This run uses the IHP SG13G2 PDK with a modified .lib file. The gates' delay, capacitance and power values were changed, so the results differ from those of the original IHP SG13G2. The other PDK files (.lef, .gds, wire RC) are unchanged.

### src/rtl/fb_pkg.sv
// Shared constants and state encoding for the frame-buffer write-port controller.
package fb_pkg;

  localparam int FB_ADDR_W       = 19;
  localparam int FB_DATA_W       = 12;
  localparam int FB_FRAME_PIXELS = 307200;

  typedef enum logic [1:0] {
    ST_IDLE    = 2'd0,
    ST_CAPTURE = 2'd1,
    ST_CLEAR   = 2'd2
  } fb_state_t;

endpackage

### src/rtl/fb_addr_counter.sv
// Linear 0..FRAME_PIXELS-1 address counter; cur/last describe the address used this cycle.
module fb_addr_counter
  import fb_pkg::*;
#(
  parameter int ADDR_W       = FB_ADDR_W,
  parameter int FRAME_PIXELS = FB_FRAME_PIXELS
) (
  input  logic              clk,
  input  logic              rst,
  input  logic              clr,
  input  logic              inc,
  output logic [ADDR_W-1:0] cur,
  output logic              last
);

  localparam logic [ADDR_W-1:0] LAST_ADDR = ADDR_W'(FRAME_PIXELS - 1);

  logic [ADDR_W-1:0] count;

  // A clear in the same cycle as an increment makes this cycle's address 0, so the next is 1.
  assign cur  = clr ? '0 : count;
  assign last = (cur == LAST_ADDR);

  always_ff @(posedge clk or posedge rst) begin
    if (rst) begin
      count <= '0;
    end else if (inc) begin
      count <= last ? '0 : cur + 1'b1;
    end else if (clr) begin
      count <= '0;
    end
  end

endmodule

### src/rtl/fb_write_ctrl.sv
// Frame-buffer port-A sequencer: camera capture, overlay arbitration, optional full-frame
// clear when FB_CLEAR_EN is defined.
module fb_write_ctrl
  import fb_pkg::*;
#(
  parameter int ADDR_W       = FB_ADDR_W,
  parameter int DATA_W       = FB_DATA_W,
  parameter int FRAME_PIXELS = FB_FRAME_PIXELS
) (
  input  logic              clk,
  input  logic              rst,
  input  logic              cam_vsync,
  input  logic              cam_valid,
  input  logic [DATA_W-1:0] cam_data,
  input  logic              ovl_req,
  input  logic [ADDR_W-1:0] ovl_addr,
  input  logic [DATA_W-1:0] ovl_data,
  output logic              ovl_gnt,
  output logic              ovl_err,
  input  logic              clear_start,
  input  logic [DATA_W-1:0] clear_color,
  output logic              wea,
  output logic [ADDR_W-1:0] addra,
  output logic [DATA_W-1:0] dina,
  output logic              busy,
  output logic              frame_done,
  output logic              clear_done
);

  localparam logic [ADDR_W:0] FRAME_END = (ADDR_W + 1)'(FRAME_PIXELS);

  fb_state_t         state;
  logic              vsync_q;
  logic              vsync_rise;
  logic              cam_wr;
  logic              cam_clr;
  logic              cam_last;
  logic [ADDR_W-1:0] cam_cur;
  logic              in_clear;
  logic              ovl_take;
  logic              ovl_ok;

  assign vsync_rise = cam_vsync & ~vsync_q;
  assign cam_wr     = (state == ST_CAPTURE) & cam_valid;
  assign cam_clr    = vsync_rise & (state != ST_CLEAR);
  assign ovl_ok     = ({1'b0, ovl_addr} < FRAME_END);
  // The overlay only gets slots nobody else wants, and never twice back to back.
  assign ovl_take   = ~in_clear & ~cam_wr & ovl_req & ~ovl_gnt;
  assign busy       = (state != ST_IDLE);

  fb_addr_counter #(
    .ADDR_W      (ADDR_W),
    .FRAME_PIXELS(FRAME_PIXELS)
  ) u_cam_addr (
    .clk (clk),
    .rst (rst),
    .clr (cam_clr),
    .inc (cam_wr),
    .cur (cam_cur),
    .last(cam_last)
  );

`ifdef FB_CLEAR_EN
  logic              clr_go;
  logic              clr_last;
  logic [ADDR_W-1:0] clr_cur;
  logic [DATA_W-1:0] clear_q;

  assign in_clear = (state == ST_CLEAR);
  assign clr_go   = (state == ST_IDLE) & clear_start & ~vsync_rise;

  fb_addr_counter #(
    .ADDR_W      (ADDR_W),
    .FRAME_PIXELS(FRAME_PIXELS)
  ) u_clear_addr (
    .clk (clk),
    .rst (rst),
    .clr (clr_go),
    .inc (in_clear),
    .cur (clr_cur),
    .last(clr_last)
  );
`else
  logic unused_clear;

  assign in_clear     = 1'b0;
  assign clear_done   = 1'b0;
  assign unused_clear = ^{clear_start, clear_color};
`endif

  always_ff @(posedge clk or posedge rst) begin
    if (rst) begin
      state      <= ST_IDLE;
      vsync_q    <= 1'b0;
      wea        <= 1'b0;
      addra      <= '0;
      dina       <= '0;
      ovl_gnt    <= 1'b0;
      ovl_err    <= 1'b0;
      frame_done <= 1'b0;
`ifdef FB_CLEAR_EN
      clear_done <= 1'b0;
      clear_q    <= '0;
`endif
    end else begin
      vsync_q    <= cam_vsync;
      wea        <= 1'b0;
      ovl_gnt    <= 1'b0;
      ovl_err    <= 1'b0;
      frame_done <= 1'b0;
`ifdef FB_CLEAR_EN
      clear_done <= 1'b0;
`endif

      case (state)
        ST_IDLE: begin
          if (vsync_rise) begin
            state <= ST_CAPTURE;
`ifdef FB_CLEAR_EN
          end else if (clear_start) begin
            state   <= ST_CLEAR;
            clear_q <= clear_color;
`endif
          end
        end
        ST_CAPTURE: begin
          if (cam_wr && cam_last) begin
            state <= ST_IDLE;
          end
        end
`ifdef FB_CLEAR_EN
        ST_CLEAR: begin
          if (clr_last) begin
            state <= ST_IDLE;
          end
        end
`endif
        default: state <= ST_IDLE;
      endcase

      // Fixed priority: clear, then camera, then overlay.
`ifdef FB_CLEAR_EN
      if (in_clear) begin
        wea        <= 1'b1;
        addra      <= clr_cur;
        dina       <= clear_q;
        clear_done <= clr_last;
      end else
`endif
      if (cam_wr) begin
        wea        <= 1'b1;
        addra      <= cam_cur;
        dina       <= cam_data;
        frame_done <= cam_last;
      end else if (ovl_take) begin
        ovl_gnt <= 1'b1;
        ovl_err <= ~ovl_ok;
        wea     <= ovl_ok;
        if (ovl_ok) begin
          addra <= ovl_addr;
          dina  <= ovl_data;
        end
      end
    end
  end

endmodule

### config.mk
export PLATFORM = ihp-sg13g2
export DESIGN_NAME = fb_write_ctrl
export DESIGN_NICKNAME = d
export VERILOG_FILES = /design/src/rtl/fb_pkg.sv /design/src/rtl/fb_addr_counter.sv /design/src/rtl/fb_write_ctrl.sv
export SDC_FILE = /design/constraint.sdc
export NUM_CORES = 1
export LEC_CHECK = 0
export BUFFER_PORTS_ARGS = -buffer_cell sg13g2_buf_2
export CAP_MARGIN = 10
export CORE_MARGIN = 22
export CORE_UTILIZATION = 47
export DETAILED_ROUTE_END_ITERATION = 10
export LIB_FILES = /design/modified/sg13g2_stdcell_typ_1p20V_25C.lib
export PLACE_DENSITY_LB_ADDON = 0.05
export SETUP_SLACK_MARGIN = 0.15
export SYNTH_ARGS = -nofsm -noshare
export SYNTH_HDL_FRONTEND = slang
export SYNTH_SLANG_ARGS = --single-unit
export TNS_END_PERCENT = 20
### constraint.sdc
create_clock -name clk -period 3.76 [get_ports clk]
set_input_delay 0.564 -clock clk [delete_from_list [all_inputs] [get_ports clk]]
set_output_delay 0.564 -clock clk [all_outputs]
set_load 0.01 [all_outputs]
### ihp-sg13g2_excerpts/config.mk
# Some lines of ihp-sg13g2/config.mk
# A value set with ?= is a default, which the design's own settings replace.
export DONT_USE_CELLS += \
sg13g2_lgcp_1 \
sg13g2_sighold \
sg13g2_slgcp_1 \
sg13g2_dfrbp_2
export IO_PLACER_V ?= Metal2
export IO_PLACER_H ?= Metal3
export CORE_MARGIN ?= 17.5
export PLACE_DENSITY ?= 0.65
export MIN_ROUTING_LAYER    ?= Metal2
export MAX_ROUTING_LAYER    ?= Metal5
### ihp-sg13g2_excerpts/tech.lef
# Some lines of ihp-sg13g2/lef/sg13g2_tech.lef
LAYER Metal1
  TYPE ROUTING ;
  DIRECTION HORIZONTAL ;
  PITCH 0.42 ;
  WIDTH 0.16 ;
END Metal1
LAYER Metal2
  TYPE ROUTING ;
  DIRECTION VERTICAL ;
  PITCH 0.48 ;
  WIDTH 0.20 ;
END Metal2
LAYER Metal3
  TYPE ROUTING ;
  DIRECTION HORIZONTAL ;
  PITCH 0.42 ;
  WIDTH 0.20 ;
END Metal3
LAYER Metal4
  TYPE ROUTING ;
  DIRECTION VERTICAL ;
  PITCH 0.48 ;
  WIDTH 0.20 ;
END Metal4
LAYER Metal5
  TYPE ROUTING ;
  DIRECTION HORIZONTAL ;
  PITCH 0.42 ;
  WIDTH 0.20 ;
END Metal5
# Some lines of ihp-sg13g2/lef/sg13g2_stdcell.lef
SITE CoreSite
  CLASS CORE ;
  SIZE 0.48 BY 3.78 ;
END CoreSite
### ihp-sg13g2_excerpts/setRC.tcl
# Some lines of ihp-sg13g2/setRC.tcl
# Resistance in kohm and capacitance in pF, per um of wire. Final timing uses extracted values instead.
set_layer_rc -layer Metal2 -resistance 2.53519E-03 -capacitance 1.69121E-04
set_layer_rc -layer Metal3 -resistance 1.54329E-03 -capacitance 1.82832E-04
set_layer_rc -layer Metal4 -resistance 6.31424E-04 -capacitance 1.66454E-04
set_layer_rc -layer Metal5 -resistance 6.84051E-04 -capacitance 8.57431E-05
set_wire_rc -signal -resistance 2.07259E-03 -capacitance 1.73072E-04
set_wire_rc -clock -resistance 2.48603E-03 -capacitance 1.44812E-04
### ihp-sg13g2_excerpts/modified/cells.lib
/* Modified .lib (not the original IHP SG13G2 values) */
/* An excerpt, not the whole library; the values are the modified ones that the flow read. Cells:
   for some kinds of gate, the type with the most total area after synthesis. It also covers part of
   the worst setup path after synthesis. Delay tables are given for some arcs of that path, cut to
   the rows and columns near its slews and loads. The other tables are samples, cut to their first
   index points. Everything else is left out. */
/* /design/modified/sg13g2_stdcell_typ_1p20V_25C.lib (modified) */
library (sg13g2_stdcell_typ_1p20V_25C) {
  delay_model : table_lookup;
  capacitive_load_unit (1,pf);
  leakage_power_unit : "1pW";
  time_unit : "1ns";
  voltage_unit : "1V";
  nom_voltage : 1.2;
  power_lut_template (POWER_7x7ds1) {
    variable_1 : input_transition_time;
    variable_2 : total_output_net_capacitance;
  }
  lu_table_template (TIMING_DELAY_7x7ds1) {
    variable_1 : input_net_transition;
    variable_2 : total_output_net_capacitance;
  }
  power_lut_template (passive_POWER_7x1ds1) {
    variable_1 : input_transition_time;
  }
  cell (sg13g2_a21oi_1) {
    area : 9.072;
    cell_leakage_power : 115.622;
    pin (Y) {
      direction : "output";
      function : "!((A1*A2)+B1)";
      timing () {
        related_pin : "A2";
        timing_sense : negative_unate;
        timing_type : combinational;
        cell_rise (TIMING_DELAY_7x7ds1) {
          index_1 ("0.0966, 0.174");
          index_2 ("0.001, 0.0234");
          values ( \
            "0.0822933, 0.217441", \
            "0.0991346, 0.245001" \
          );
        }
      }
      internal_power () {
        related_pin : "B1";
        rise_power (POWER_7x7ds1) {
          index_1 ("0.0186, 0.0966");
          index_2 ("0.001, 0.0234");
          values ( \
            "0.00315284, 0.00378189", \
            "0.00306927, 0.00343201" \
          );
        }
      }
    }
    pin (A1) {
      direction : "input";
      capacitance : 0.00280295;
      rise_capacitance : 0.00277691;
      fall_capacitance : 0.00282899;
    }
    pin (A2) {
      direction : "input";
      capacitance : 0.00283603;
      rise_capacitance : 0.00287911;
      fall_capacitance : 0.00279294;
    }
    pin (B1) {
      direction : "input";
      capacitance : 0.00267681;
      rise_capacitance : 0.00274238;
      fall_capacitance : 0.00261124;
    }
  }
  cell (sg13g2_and3_1) {
    area : 12.7008;
    cell_leakage_power : 156.928;
    pin (X) {
      direction : "output";
      function : "(A*B*C)";
    }
    pin (A) {
      direction : "input";
      capacitance : 0.00256108;
      rise_capacitance : 0.00255389;
      fall_capacitance : 0.00256826;
    }
    pin (B) {
      direction : "input";
      capacitance : 0.00253955;
      rise_capacitance : 0.0025821;
      fall_capacitance : 0.00249701;
    }
    pin (C) {
      direction : "input";
      capacitance : 0.0025477;
      rise_capacitance : 0.00260238;
      fall_capacitance : 0.00249303;
    }
  }
  cell (sg13g2_and3_2) {
    area : 12.7008;
    pin (X) {
      direction : "output";
      function : "(A*B*C)";
      timing () {
        related_pin : "B";
        timing_sense : positive_unate;
        timing_type : combinational;
        cell_rise (TIMING_DELAY_7x7ds1) {
          index_1 ("0.174, 0.3294");
          index_2 ("0.001, 0.0468");
          values ( \
            "0.21717, 0.327061", \
            "0.266204, 0.380393" \
          );
        }
      }
    }
    pin (A) {
      direction : "input";
      capacitance : 0.00258;
      rise_capacitance : 0.00257624;
      fall_capacitance : 0.00258377;
    }
    pin (B) {
      direction : "input";
      capacitance : 0.0025492;
      rise_capacitance : 0.00259654;
      fall_capacitance : 0.00250186;
    }
    pin (C) {
      direction : "input";
      capacitance : 0.00255312;
      rise_capacitance : 0.00261182;
      fall_capacitance : 0.00249442;
    }
  }
  cell (sg13g2_buf_1) {
    area : 7.2576;
    cell_leakage_power : 135.69;
    pin (X) {
      direction : "output";
      function : "A";
    }
    pin (A) {
      direction : "input";
      capacitance : 0.00217285;
      rise_capacitance : 0.00220102;
      fall_capacitance : 0.00214469;
    }
  }
  cell (sg13g2_buf_8) {
    area : 23.5872;
    pin (X) {
      direction : "output";
      function : "A";
      timing () {
        related_pin : "A";
        timing_sense : positive_unate;
        timing_type : combinational;
        cell_fall (TIMING_DELAY_7x7ds1) {
          index_1 ("0.0186, 0.0966, 0.174");
          index_2 ("0.001, 0.1872, 0.312");
          values ( \
            "0.0624104, 0.127298, 0.162659", \
            "0.099196, 0.165281, 0.200702", \
            "0.123688, 0.191915, 0.227351" \
          );
        }
      }
    }
    pin (A) {
      direction : "input";
      capacitance : 0.00822315;
      rise_capacitance : 0.0083605;
      fall_capacitance : 0.00808581;
    }
  }
  cell (sg13g2_dfrbpq_1) {
    area : 48.9888;
    cell_leakage_power : 959.77;
    pin (Q) {
      direction : "output";
      function : "IQ";
      timing () {
        related_pin : "CLK";
        timing_sense : non_unate;
        timing_type : rising_edge;
        cell_rise (TIMING_DELAY_7x7ds1) {
          index_1 ("0.0186, 0.0966, 0.174");
          index_2 ("0.001, 0.0234");
          values ( \
            "0.19539, 0.276945", \
            "0.242354, 0.324627", \
            "0.27444, 0.356563" \
          );
        }
      }
    }
    pin (CLK) {
      direction : "input";
      capacitance : 0.00243732;
      rise_capacitance : 0.00261303;
      fall_capacitance : 0.00223232;
      internal_power () {
        rise_power (passive_POWER_7x1ds1) {
          index_1 ("0.0186, 0.0966, 0.174");
          values ( \
            "0.0140294, 0.0135388, 0.0135724" \
          );
        }
      }
    }
    pin (D) {
      direction : "input";
      capacitance : 0.00124927;
      rise_capacitance : 0.00124039;
      fall_capacitance : 0.00125815;
    }
    pin (RESET_B) {
      direction : "input";
      capacitance : 0.00447626;
      rise_capacitance : 0.004485;
      fall_capacitance : 0.00446897;
    }
    ff (IQ,IQN) {
      clear : "RESET_B'";
      clocked_on : "CLK";
      next_state : "D";
    }
  }
  cell (sg13g2_inv_1) {
    area : 5.4432;
    cell_leakage_power : 102.695;
    pin (Y) {
      direction : "output";
      function : "!(A)";
      timing () {
        related_pin : "A";
        timing_sense : negative_unate;
        timing_type : combinational;
        cell_rise (TIMING_DELAY_7x7ds1) {
          index_1 ("0.0186, 0.0966");
          index_2 ("0.001, 0.0234, 0.039");
          values ( \
            "0.020976, 0.0865948, 0.1307", \
            "0.0406301, 0.129927, 0.175789" \
          );
        }
      }
    }
    pin (A) {
      direction : "input";
      capacitance : 0.0030395;
      rise_capacitance : 0.00309435;
      fall_capacitance : 0.00298465;
    }
  }
  cell (sg13g2_nand2_1) {
    area : 7.2576;
    cell_leakage_power : 157.616;
    pin (Y) {
      direction : "output";
      function : "!(A*B)";
      timing () {
        related_pin : "B";
        timing_sense : negative_unate;
        timing_type : combinational;
        cell_fall (TIMING_DELAY_7x7ds1) {
          index_1 ("0.0186, 0.0966");
          index_2 ("0.001, 0.0234");
          values ( \
            "0.0596035, 0.217898", \
            "0.10148, 0.280602" \
          );
        }
      }
      internal_power () {
        related_pin : "B";
        rise_power (POWER_7x7ds1) {
          index_1 ("0.0186, 0.0966, 0.174");
          index_2 ("0.001, 0.0234, 0.039");
          values ( \
            "0.00157288, 0.00169185, 0.00167195", \
            "0.00144987, 0.00158208, 0.00158627", \
            "0.00154368, 0.00153236, 0.00156228" \
          );
        }
      }
    }
    pin (A) {
      direction : "input";
      capacitance : 0.00219331;
      rise_capacitance : 0.00222501;
      fall_capacitance : 0.00216161;
    }
    pin (B) {
      direction : "input";
      capacitance : 0.00226337;
      rise_capacitance : 0.00235298;
      fall_capacitance : 0.00217375;
    }
  }
  cell (sg13g2_nand4_1) {
    area : 10.8864;
    pin (Y) {
      direction : "output";
      function : "!(A*B*C*D)";
      timing () {
        related_pin : "D";
        timing_sense : negative_unate;
        timing_type : combinational;
        cell_fall (TIMING_DELAY_7x7ds1) {
          index_1 ("0.0186, 0.0966, 0.174");
          index_2 ("0.001, 0.0234");
          values ( \
            "0.141026, 0.443513", \
            "0.18495, 0.492974", \
            "0.21505, 0.532841" \
          );
        }
      }
    }
    pin (A) {
      direction : "input";
      capacitance : 0.00218198;
      rise_capacitance : 0.00220588;
      fall_capacitance : 0.00215808;
    }
    pin (B) {
      direction : "input";
      capacitance : 0.00228786;
      rise_capacitance : 0.0023613;
      fall_capacitance : 0.0022144;
    }
    pin (C) {
      direction : "input";
      capacitance : 0.00230209;
      rise_capacitance : 0.0023852;
      fall_capacitance : 0.00221899;
    }
    pin (D) {
      direction : "input";
      capacitance : 0.0022795;
      rise_capacitance : 0.00237217;
      fall_capacitance : 0.00218684;
    }
  }
  cell (sg13g2_nor2_1) {
    area : 7.2576;
    cell_leakage_power : 101.996;
    pin (Y) {
      direction : "output";
      function : "!(A+B)";
    }
    pin (A) {
      direction : "input";
      capacitance : 0.00234132;
      rise_capacitance : 0.00231938;
      fall_capacitance : 0.00236327;
    }
    pin (B) {
      direction : "input";
      capacitance : 0.00224768;
      rise_capacitance : 0.00230443;
      fall_capacitance : 0.00219091;
    }
  }
  cell (sg13g2_nor3_2) {
    area : 16.3296;
    pin (Y) {
      direction : "output";
      function : "!(A+B+C)";
      timing () {
        related_pin : "A";
        timing_sense : negative_unate;
        timing_type : combinational;
        cell_rise (TIMING_DELAY_7x7ds1) {
          index_1 ("0.0186, 0.0966");
          index_2 ("0.001, 0.0468, 0.078");
          values ( \
            "0.0977486, 0.384318, 0.576561", \
            "0.132847, 0.422619, 0.615558" \
          );
        }
      }
    }
    pin (A) {
      direction : "input";
      capacitance : 0.00443496;
      rise_capacitance : 0.00438431;
      fall_capacitance : 0.00448561;
    }
    pin (B) {
      direction : "input";
      capacitance : 0.00442889;
      rise_capacitance : 0.00442762;
      fall_capacitance : 0.00443015;
    }
    pin (C) {
      direction : "input";
      capacitance : 0.00429032;
      rise_capacitance : 0.00442223;
      fall_capacitance : 0.00415842;
    }
  }
  cell (sg13g2_o21ai_1) {
    area : 9.072;
    cell_leakage_power : 191.226;
    pin (Y) {
      direction : "output";
      function : "!((A1+A2)*B1)";
      timing () {
        related_pin : "A1";
        timing_sense : negative_unate;
        timing_type : combinational;
        cell_rise (TIMING_DELAY_7x7ds1) {
          index_1 ("0.0186, 0.0966, 0.174");
          index_2 ("0.001, 0.0234, 0.039");
          values ( \
            "0.0782046, 0.261644, 0.387251", \
            "0.111558, 0.299557, 0.425496", \
            "0.133244, 0.332005, 0.458405" \
          );
        }
      }
    }
    pin (A1) {
      direction : "input";
      capacitance : 0.00354013;
      rise_capacitance : 0.00363739;
      fall_capacitance : 0.00344287;
    }
    pin (A2) {
      direction : "input";
      capacitance : 0.00350763;
      rise_capacitance : 0.00370392;
      fall_capacitance : 0.00331134;
    }
    pin (B1) {
      direction : "input";
      capacitance : 0.00337011;
      rise_capacitance : 0.0034646;
      fall_capacitance : 0.00327562;
    }
  }
  cell (sg13g2_or2_1) {
    area : 9.072;
    cell_leakage_power : 121.789;
    pin (X) {
      direction : "output";
      function : "(A+B)";
      timing () {
        related_pin : "A";
        timing_sense : positive_unate;
        timing_type : combinational;
        cell_rise (TIMING_DELAY_7x7ds1) {
          index_1 ("0.0186, 0.0966, 0.174");
          index_2 ("0.001, 0.0234");
          values ( \
            "0.0665127, 0.144362", \
            "0.110366, 0.188833", \
            "0.138646, 0.21814" \
          );
        }
      }
    }
    pin (A) {
      direction : "input";
      capacitance : 0.00229594;
      rise_capacitance : 0.00228715;
      fall_capacitance : 0.00230472;
    }
    pin (B) {
      direction : "input";
      capacitance : 0.00213632;
      rise_capacitance : 0.00218453;
      fall_capacitance : 0.0020881;
    }
  }
  cell (sg13g2_tielo) {
    area : 7.2576;
    cell_leakage_power : 75.2024;
    pin (L_LO) {
      direction : "output";
      function : "0";
    }
  }
  cell (sg13g2_xor2_1) {
    area : 14.5152;
    cell_leakage_power : 188.513;
    pin (X) {
      direction : "output";
      function : "(A^B)";
      timing () {
        related_pin : "A";
        timing_sense : non_unate;
        timing_type : combinational;
        cell_rise (TIMING_DELAY_7x7ds1) {
          index_1 ("0.0186, 0.0966, 0.174");
          index_2 ("0.001, 0.0234");
          values ( \
            "0.0581389, 0.18876", \
            "0.0864662, 0.221529", \
            "0.103801, 0.249114" \
          );
        }
      }
    }
    pin (A) {
      direction : "input";
      capacitance : 0.00591763;
      rise_capacitance : 0.00598806;
      fall_capacitance : 0.00584719;
    }
    pin (B) {
      direction : "input";
      capacitance : 0.00528968;
      rise_capacitance : 0.00537327;
      fall_capacitance : 0.00520608;
    }
  }
}
# results with the modified .lib
# Word level (Yosys, flattened, before mapping)
# Cells that the tools add are included.
# Widths: inputs -> output; s select.
# totals
word_cells,51
in_bits,61
regBits,57
out_inout_bits,37
# classes
n_eq_ne,5
mux,19
magnitude_cmp,1
add_sub_neg,1
reduce_logical,7
bitwise,9
# ops
operator,count
$mux 19,6
$mux 12,3
$add 19x1->19 const B,1
$eq 19x19->1 const B,1
$lt 19x19->1 const B,1
$mux 1,7
$reduce_bool 2->1,3
$and 1x1->1,5
$mux 2,2
$ne 2x2->1 const B,2
$not 1->1,4
$pmux 2 s2,1
$reduce_and 2->1,2
$eq 2x1->1 const B,1
$logic_not 2->1,1
$ne 2x1->1 const B,1
$logic_and 1x1->1,1

# Longest topological paths before layout
# logic_depth
ltp_word,8
depth_mapped,9
ltp_nobuf,6

# By module
# Synthesis repeated with hierarchy kept, for this count alone.
# hier_totals
hier_cells,349
hier_area_um2,5486.7
# by_module_without_submodules
module,area_per_inst_um2,cells_per_inst,n_inst,seq_area_each_um2
fb_write_ctrl,3577.9,230,1,1812.6
fb_addr_counter,1908.7,119,1,930.8

# Worst setup path before layout
# OpenSTA, ideal clock, no wires.
# synth_timing
kind,input -> register
start,in cam_valid
end,reg u_cam_addr.count[16]
n_path_buf,1
stages,6
setup_ns,0.157
required_ns,3.603
path_slack_ns,2.050
t_arrival_ns,1.554
path_cell_list,nand2_1 buf_8 nor3_2 and3_2 nand4_1 a21oi_1
# synth_via
elab_chain_cells,2
# synth_rtl
element,line_no,source
start: declaration,fb_write_ctrl.sv:13,"input logic cam_valid,"
$and 1x1->1,fb_write_ctrl.sv:44,assign cam_wr = (state == ST_CAPTURE) & cam_valid;
$mux 19,fb_addr_counter.sv:27,end else if (inc) begin
end signal: assignment,fb_addr_counter.sv:28,count <= last ? '0 : cur + 1'b1;
end: declaration,fb_addr_counter.sv:18,logic [ADDR_W-1:0] count;
# No other way between the ends.
# A chain may end at the register's enable or synchronous reset.

# Worst setup path after layout
# Same ends and word-level chain as after synthesis.

# Cells and area after synthesis, for the excerpt's cell types
# synth_cell_usage
cell,count,total_area_um2
dfrbpq_1,56,2743.4
nand2_1,43,312.1
a21oi_1,34,308.4
xor2_1,11,159.7
inv_1,27,147.0
nor2_1,17,123.4
buf_1,15,108.9
nand4_1,6,65.3
o21ai_1,6,54.4
and3_1,3,38.1
buf_8,1,23.6
or2_1,2,18.1
nor3_2,1,16.3
and3_2,1,12.7
tielo,1,7.3
types not in the excerpt (13),65,703.0
total,289,4841.6

# Slew, load and delay along the worst setup path after synthesis
# OpenSTA, ideal clock, no wires.
# synth_path_start
kind,input -> register
port_arrival_ns,0.5640
# synth_arcs
cell,arc,edges,input_transition_ns,fanout,load_pF,arc_delay_ns
nand2_1,B->Y,rise->fall,0.0000,1,0.0081,0.0981
buf_8,A->X,fall->fall,0.1204,9,0.0224,0.1144
nor3_2,A->Y,fall->rise,0.0274,7,0.0195,0.2178
and3_2,B->X,rise->rise,0.2400,6,0.0143,0.2703
nand4_1,D->Y,rise->fall,0.0721,1,0.0028,0.1957
a21oi_1,A2->Y,fall->rise,0.1411,1,0.0012,0.0935
# synth_capture
t_arrival_ns,1.5538
required_ns,3.6034
path_slack_ns,2.0496

# results with the modified .lib
==> summary.log <==
qor: setup_path.worst-r2r-setup-slack 1.63 ns
qor: drt.route.antenna.remaining_nets 0
qor: layout.drive_gt1_share 24.2%
qor: synth.yosys_register_bits 56
qor: setup_path.worstSetupStartpointType input port
qor: place.hpwl 7.99 mm
qor: floorplanning.io_pins 98
qor: cts.cts.hold.buffers_added 0
qor: sta.maxSlewViolCount 0
qor: sta.fin_skew 0.00494 ns
qor: drt.wl_metal4 144 um
qor: sta.tightestPinTransition 0.452 ns
qor: sta.min_period_over_period 59.0%
qor: floorplanning.die-area 0.0212 mm2
qor: pwr.powerDensity 244 mW/mm2
qor: floorplanning.starting_density 48.7%
qor: worst_hold_path.hold_removal_path_class reg -> reg
qor: cts.clock_tree_from_tritoncts built
qor: sta.maxClockFrequency 0.451 GHz
qor: synth.yosysTopAreaCell dfrbpq_1
qor: drt.dr.pass1.iters 4
qor: pwr.p_leak 393 nW
qor: floorplanning.fp.dieH 146 um
qor: cts.cts-buffers-inserted 9
qor: worst_hold_path.hold_depth 2
qor: synth.synth_area 0.00484 mm2
qor: synth.synth_top_area_share 56.7%
qor: cts.clk_pin_slew 0.05 ns
qor: synth.synth.yosys.seq_area_share 56.7%
qor: drt.wl_metal3 4.85 mm
qor: cts.cts-resized-gates 0
qor: cts.cts_setup_buffers 0
qor: pwr.ir_worst_vdd 0.00521 V
qor: floorplanning.row_count 26
qor: floorplanning.core-area 0.00995 mm2
qor: layout.layout_commonest_cell buf_2
qor: synth.synth.yosys.warnings 1
qor: setup_path.worst-r2r-cell-count 6
qor: floorplanning.die_w 146 um
qor: layout.antenna_cells 0
qor: sta.final_tns_setup 0 ns
qor: layout.nNetsFinal 452
qor: cts.clk-insertion-delay-late 0.23 ns
qor: layout.mostFrequentLayoutCells 83 x buf_2, 56 x dfrbpq_1, 43 x nand2_1
qor: sta.slew_headroom 82.0%
qor: synth.netlist_instances 289
qor: layout.finish.utilization 57.9%
qor: floorplanning.floorplan.tapcells 0
qor: grt.grt_max_degree 9
qor: synth.synthTopCellsByArea dfrbpq_1 57%, nand2_1 6.4%, a21oi_1 6.4%
qor: setup_path.crit_path_max_fanout 8
qor: job.maxCapViolations 0
qor: grt.number_of_global_route_vias_before_repair 2,416
qor: cts.cts_root_buffer buf_4
qor: cts.maximum_root_to_sink_buffer_count 2
qor: layout.area_growth 18.9%
qor: drt.routed-via-count 2,309
qor: sta.setup_violations 0
qor: sta.number_of_max_fanout_violations_in_the_final_report 0
qor: setup_path.crit_type in -> reg
qor: grt.antenna_found_initial 0
qor: grt.grt_pass1_wl 15.6 mm
qor: sta.minimum_period_implied_by_the_final_worst_setup_slack 2.22 ns
qor: synth.average_instance_area_after_synthesis 16.8 um2
qor: grt.groute.usage.overall 6.59%
qor: drt.metal2_length 4.94 mm
qor: status.outcome complete, no violations
qor: cts.cts_num_sinks 56
qor: sta.timing.hold.ws 0.357 ns
qor: setup_path.setup.worst_path.end_class flop
qor: drt.routed_wirelength 9.93 mm
qor: drt.drt_drc_violations_left 0
qor: sta.rsz0062_at_grt no
qor: setup_path.worst-endpoint-required 3.84 ns
qor: place.routabilityCongestion 0.547
qor: setup_path.arrival 2.30 ns
qor: grt.grt_overflow_total 0
qor: synth.synthDistinctLibCells 28
qor: drt.drt_iter0_markers 119
qor: synth.synth_nets 350
qor: sta.finalHoldViolCount 0
qor: cts.cts_max_level 3
qor: place.place.port_buffers 83
qor: drt.routed_via_count_divided_by_cell_count 5.94
qor: drt.wl_per_cell 25.5 um
per-layer routing:
metal	GRT usage, %	vias to the layer above	share of wire [%]
Metal5	0	-	0
Metal4	0	0	1.5
Metal3	11.0	29	49
Metal2	15.9	1047	50
Metal1	-	1233	-
Yosys cell counts, drive strengths merged:
cell    instances
and3            4
a21o            2
nor3            5
nand4           6
buf            18
nor4            1
or2             2
a21oi          34
nor2           17
and2            4
o21ai           6
dfrbpq         56
nor2b           2
xnor2           3
xor2           11
nand3          11
tielo           1
nand2b          2
a22oi          27
a221oi          5
nand2          43
nand3b          2
inv            27
path summary, 6_finish.rpt:
path | from | to
min | addra[2] | addra[2]
max in group asynchronous | rst | addra[3]
min in group asynchronous | rst | addra[14]
max | cam_valid | u_cam_addr.count[16]
max reg2reg | state[0] | u_cam_addr.count[16]
min reg2reg | addra[2] | addra[2]
critical path, stage by stage:
cell     delay [ns]
buf_2          0.06
nand2_1        0.26
buf_1          0.22
nor3_2         0.33
nand3_1        0.56
o21ai_1        0.22
a21oi_1        0.09
through the flow:
step                      instances  total power [W]  setup WS [ns]  area (um2)
after CTS                       389          0.00142           1.58        5760
final                           389          0.00140           1.54        5760
after global placement          380          0.00123           1.36        5630
after global routing            389          0.00145           1.35        5760
after detailed placement        380          0.00124           1.33        5630
after floorplan                 289          0.00118           2.02        4840
registers in the layout, indices dropped and copies added, names as in the netlist:
signal / cells
addra: 19
u_cam_addr.count: 19
dina: 12
frame_done: 1
ovl_err: 1
ovl_gnt: 1
state: 1
vsync_q: 1
wea: 1
kinds of logic after synthesis:
logic type      synth area share, %
compound gates                 15.6
xor+xnor                       4.20
flops                          56.7
simple gates                   17.2
other cells                   0.150
buf+inv                        6.26
power breakdown:
group	total (W)	internal, W	switching [W]
combinational	0.000118	0.0000540	0.0000639
clock	0.000182	0.0000722	0.000109
sequential	0.00110	0.00109	0.0000185
total	0.00140	0.00121	0.000192
final cells by class:
class                   count  area, um2
fillers                   545       4190
flip-flops and latches     56       2740
multi-input cells         187       1790
repair buffers            109        942
inverters                  27        147
clock buffers               9        131
tie cells                   1       7.26
(Power assumes the default switching activity.)
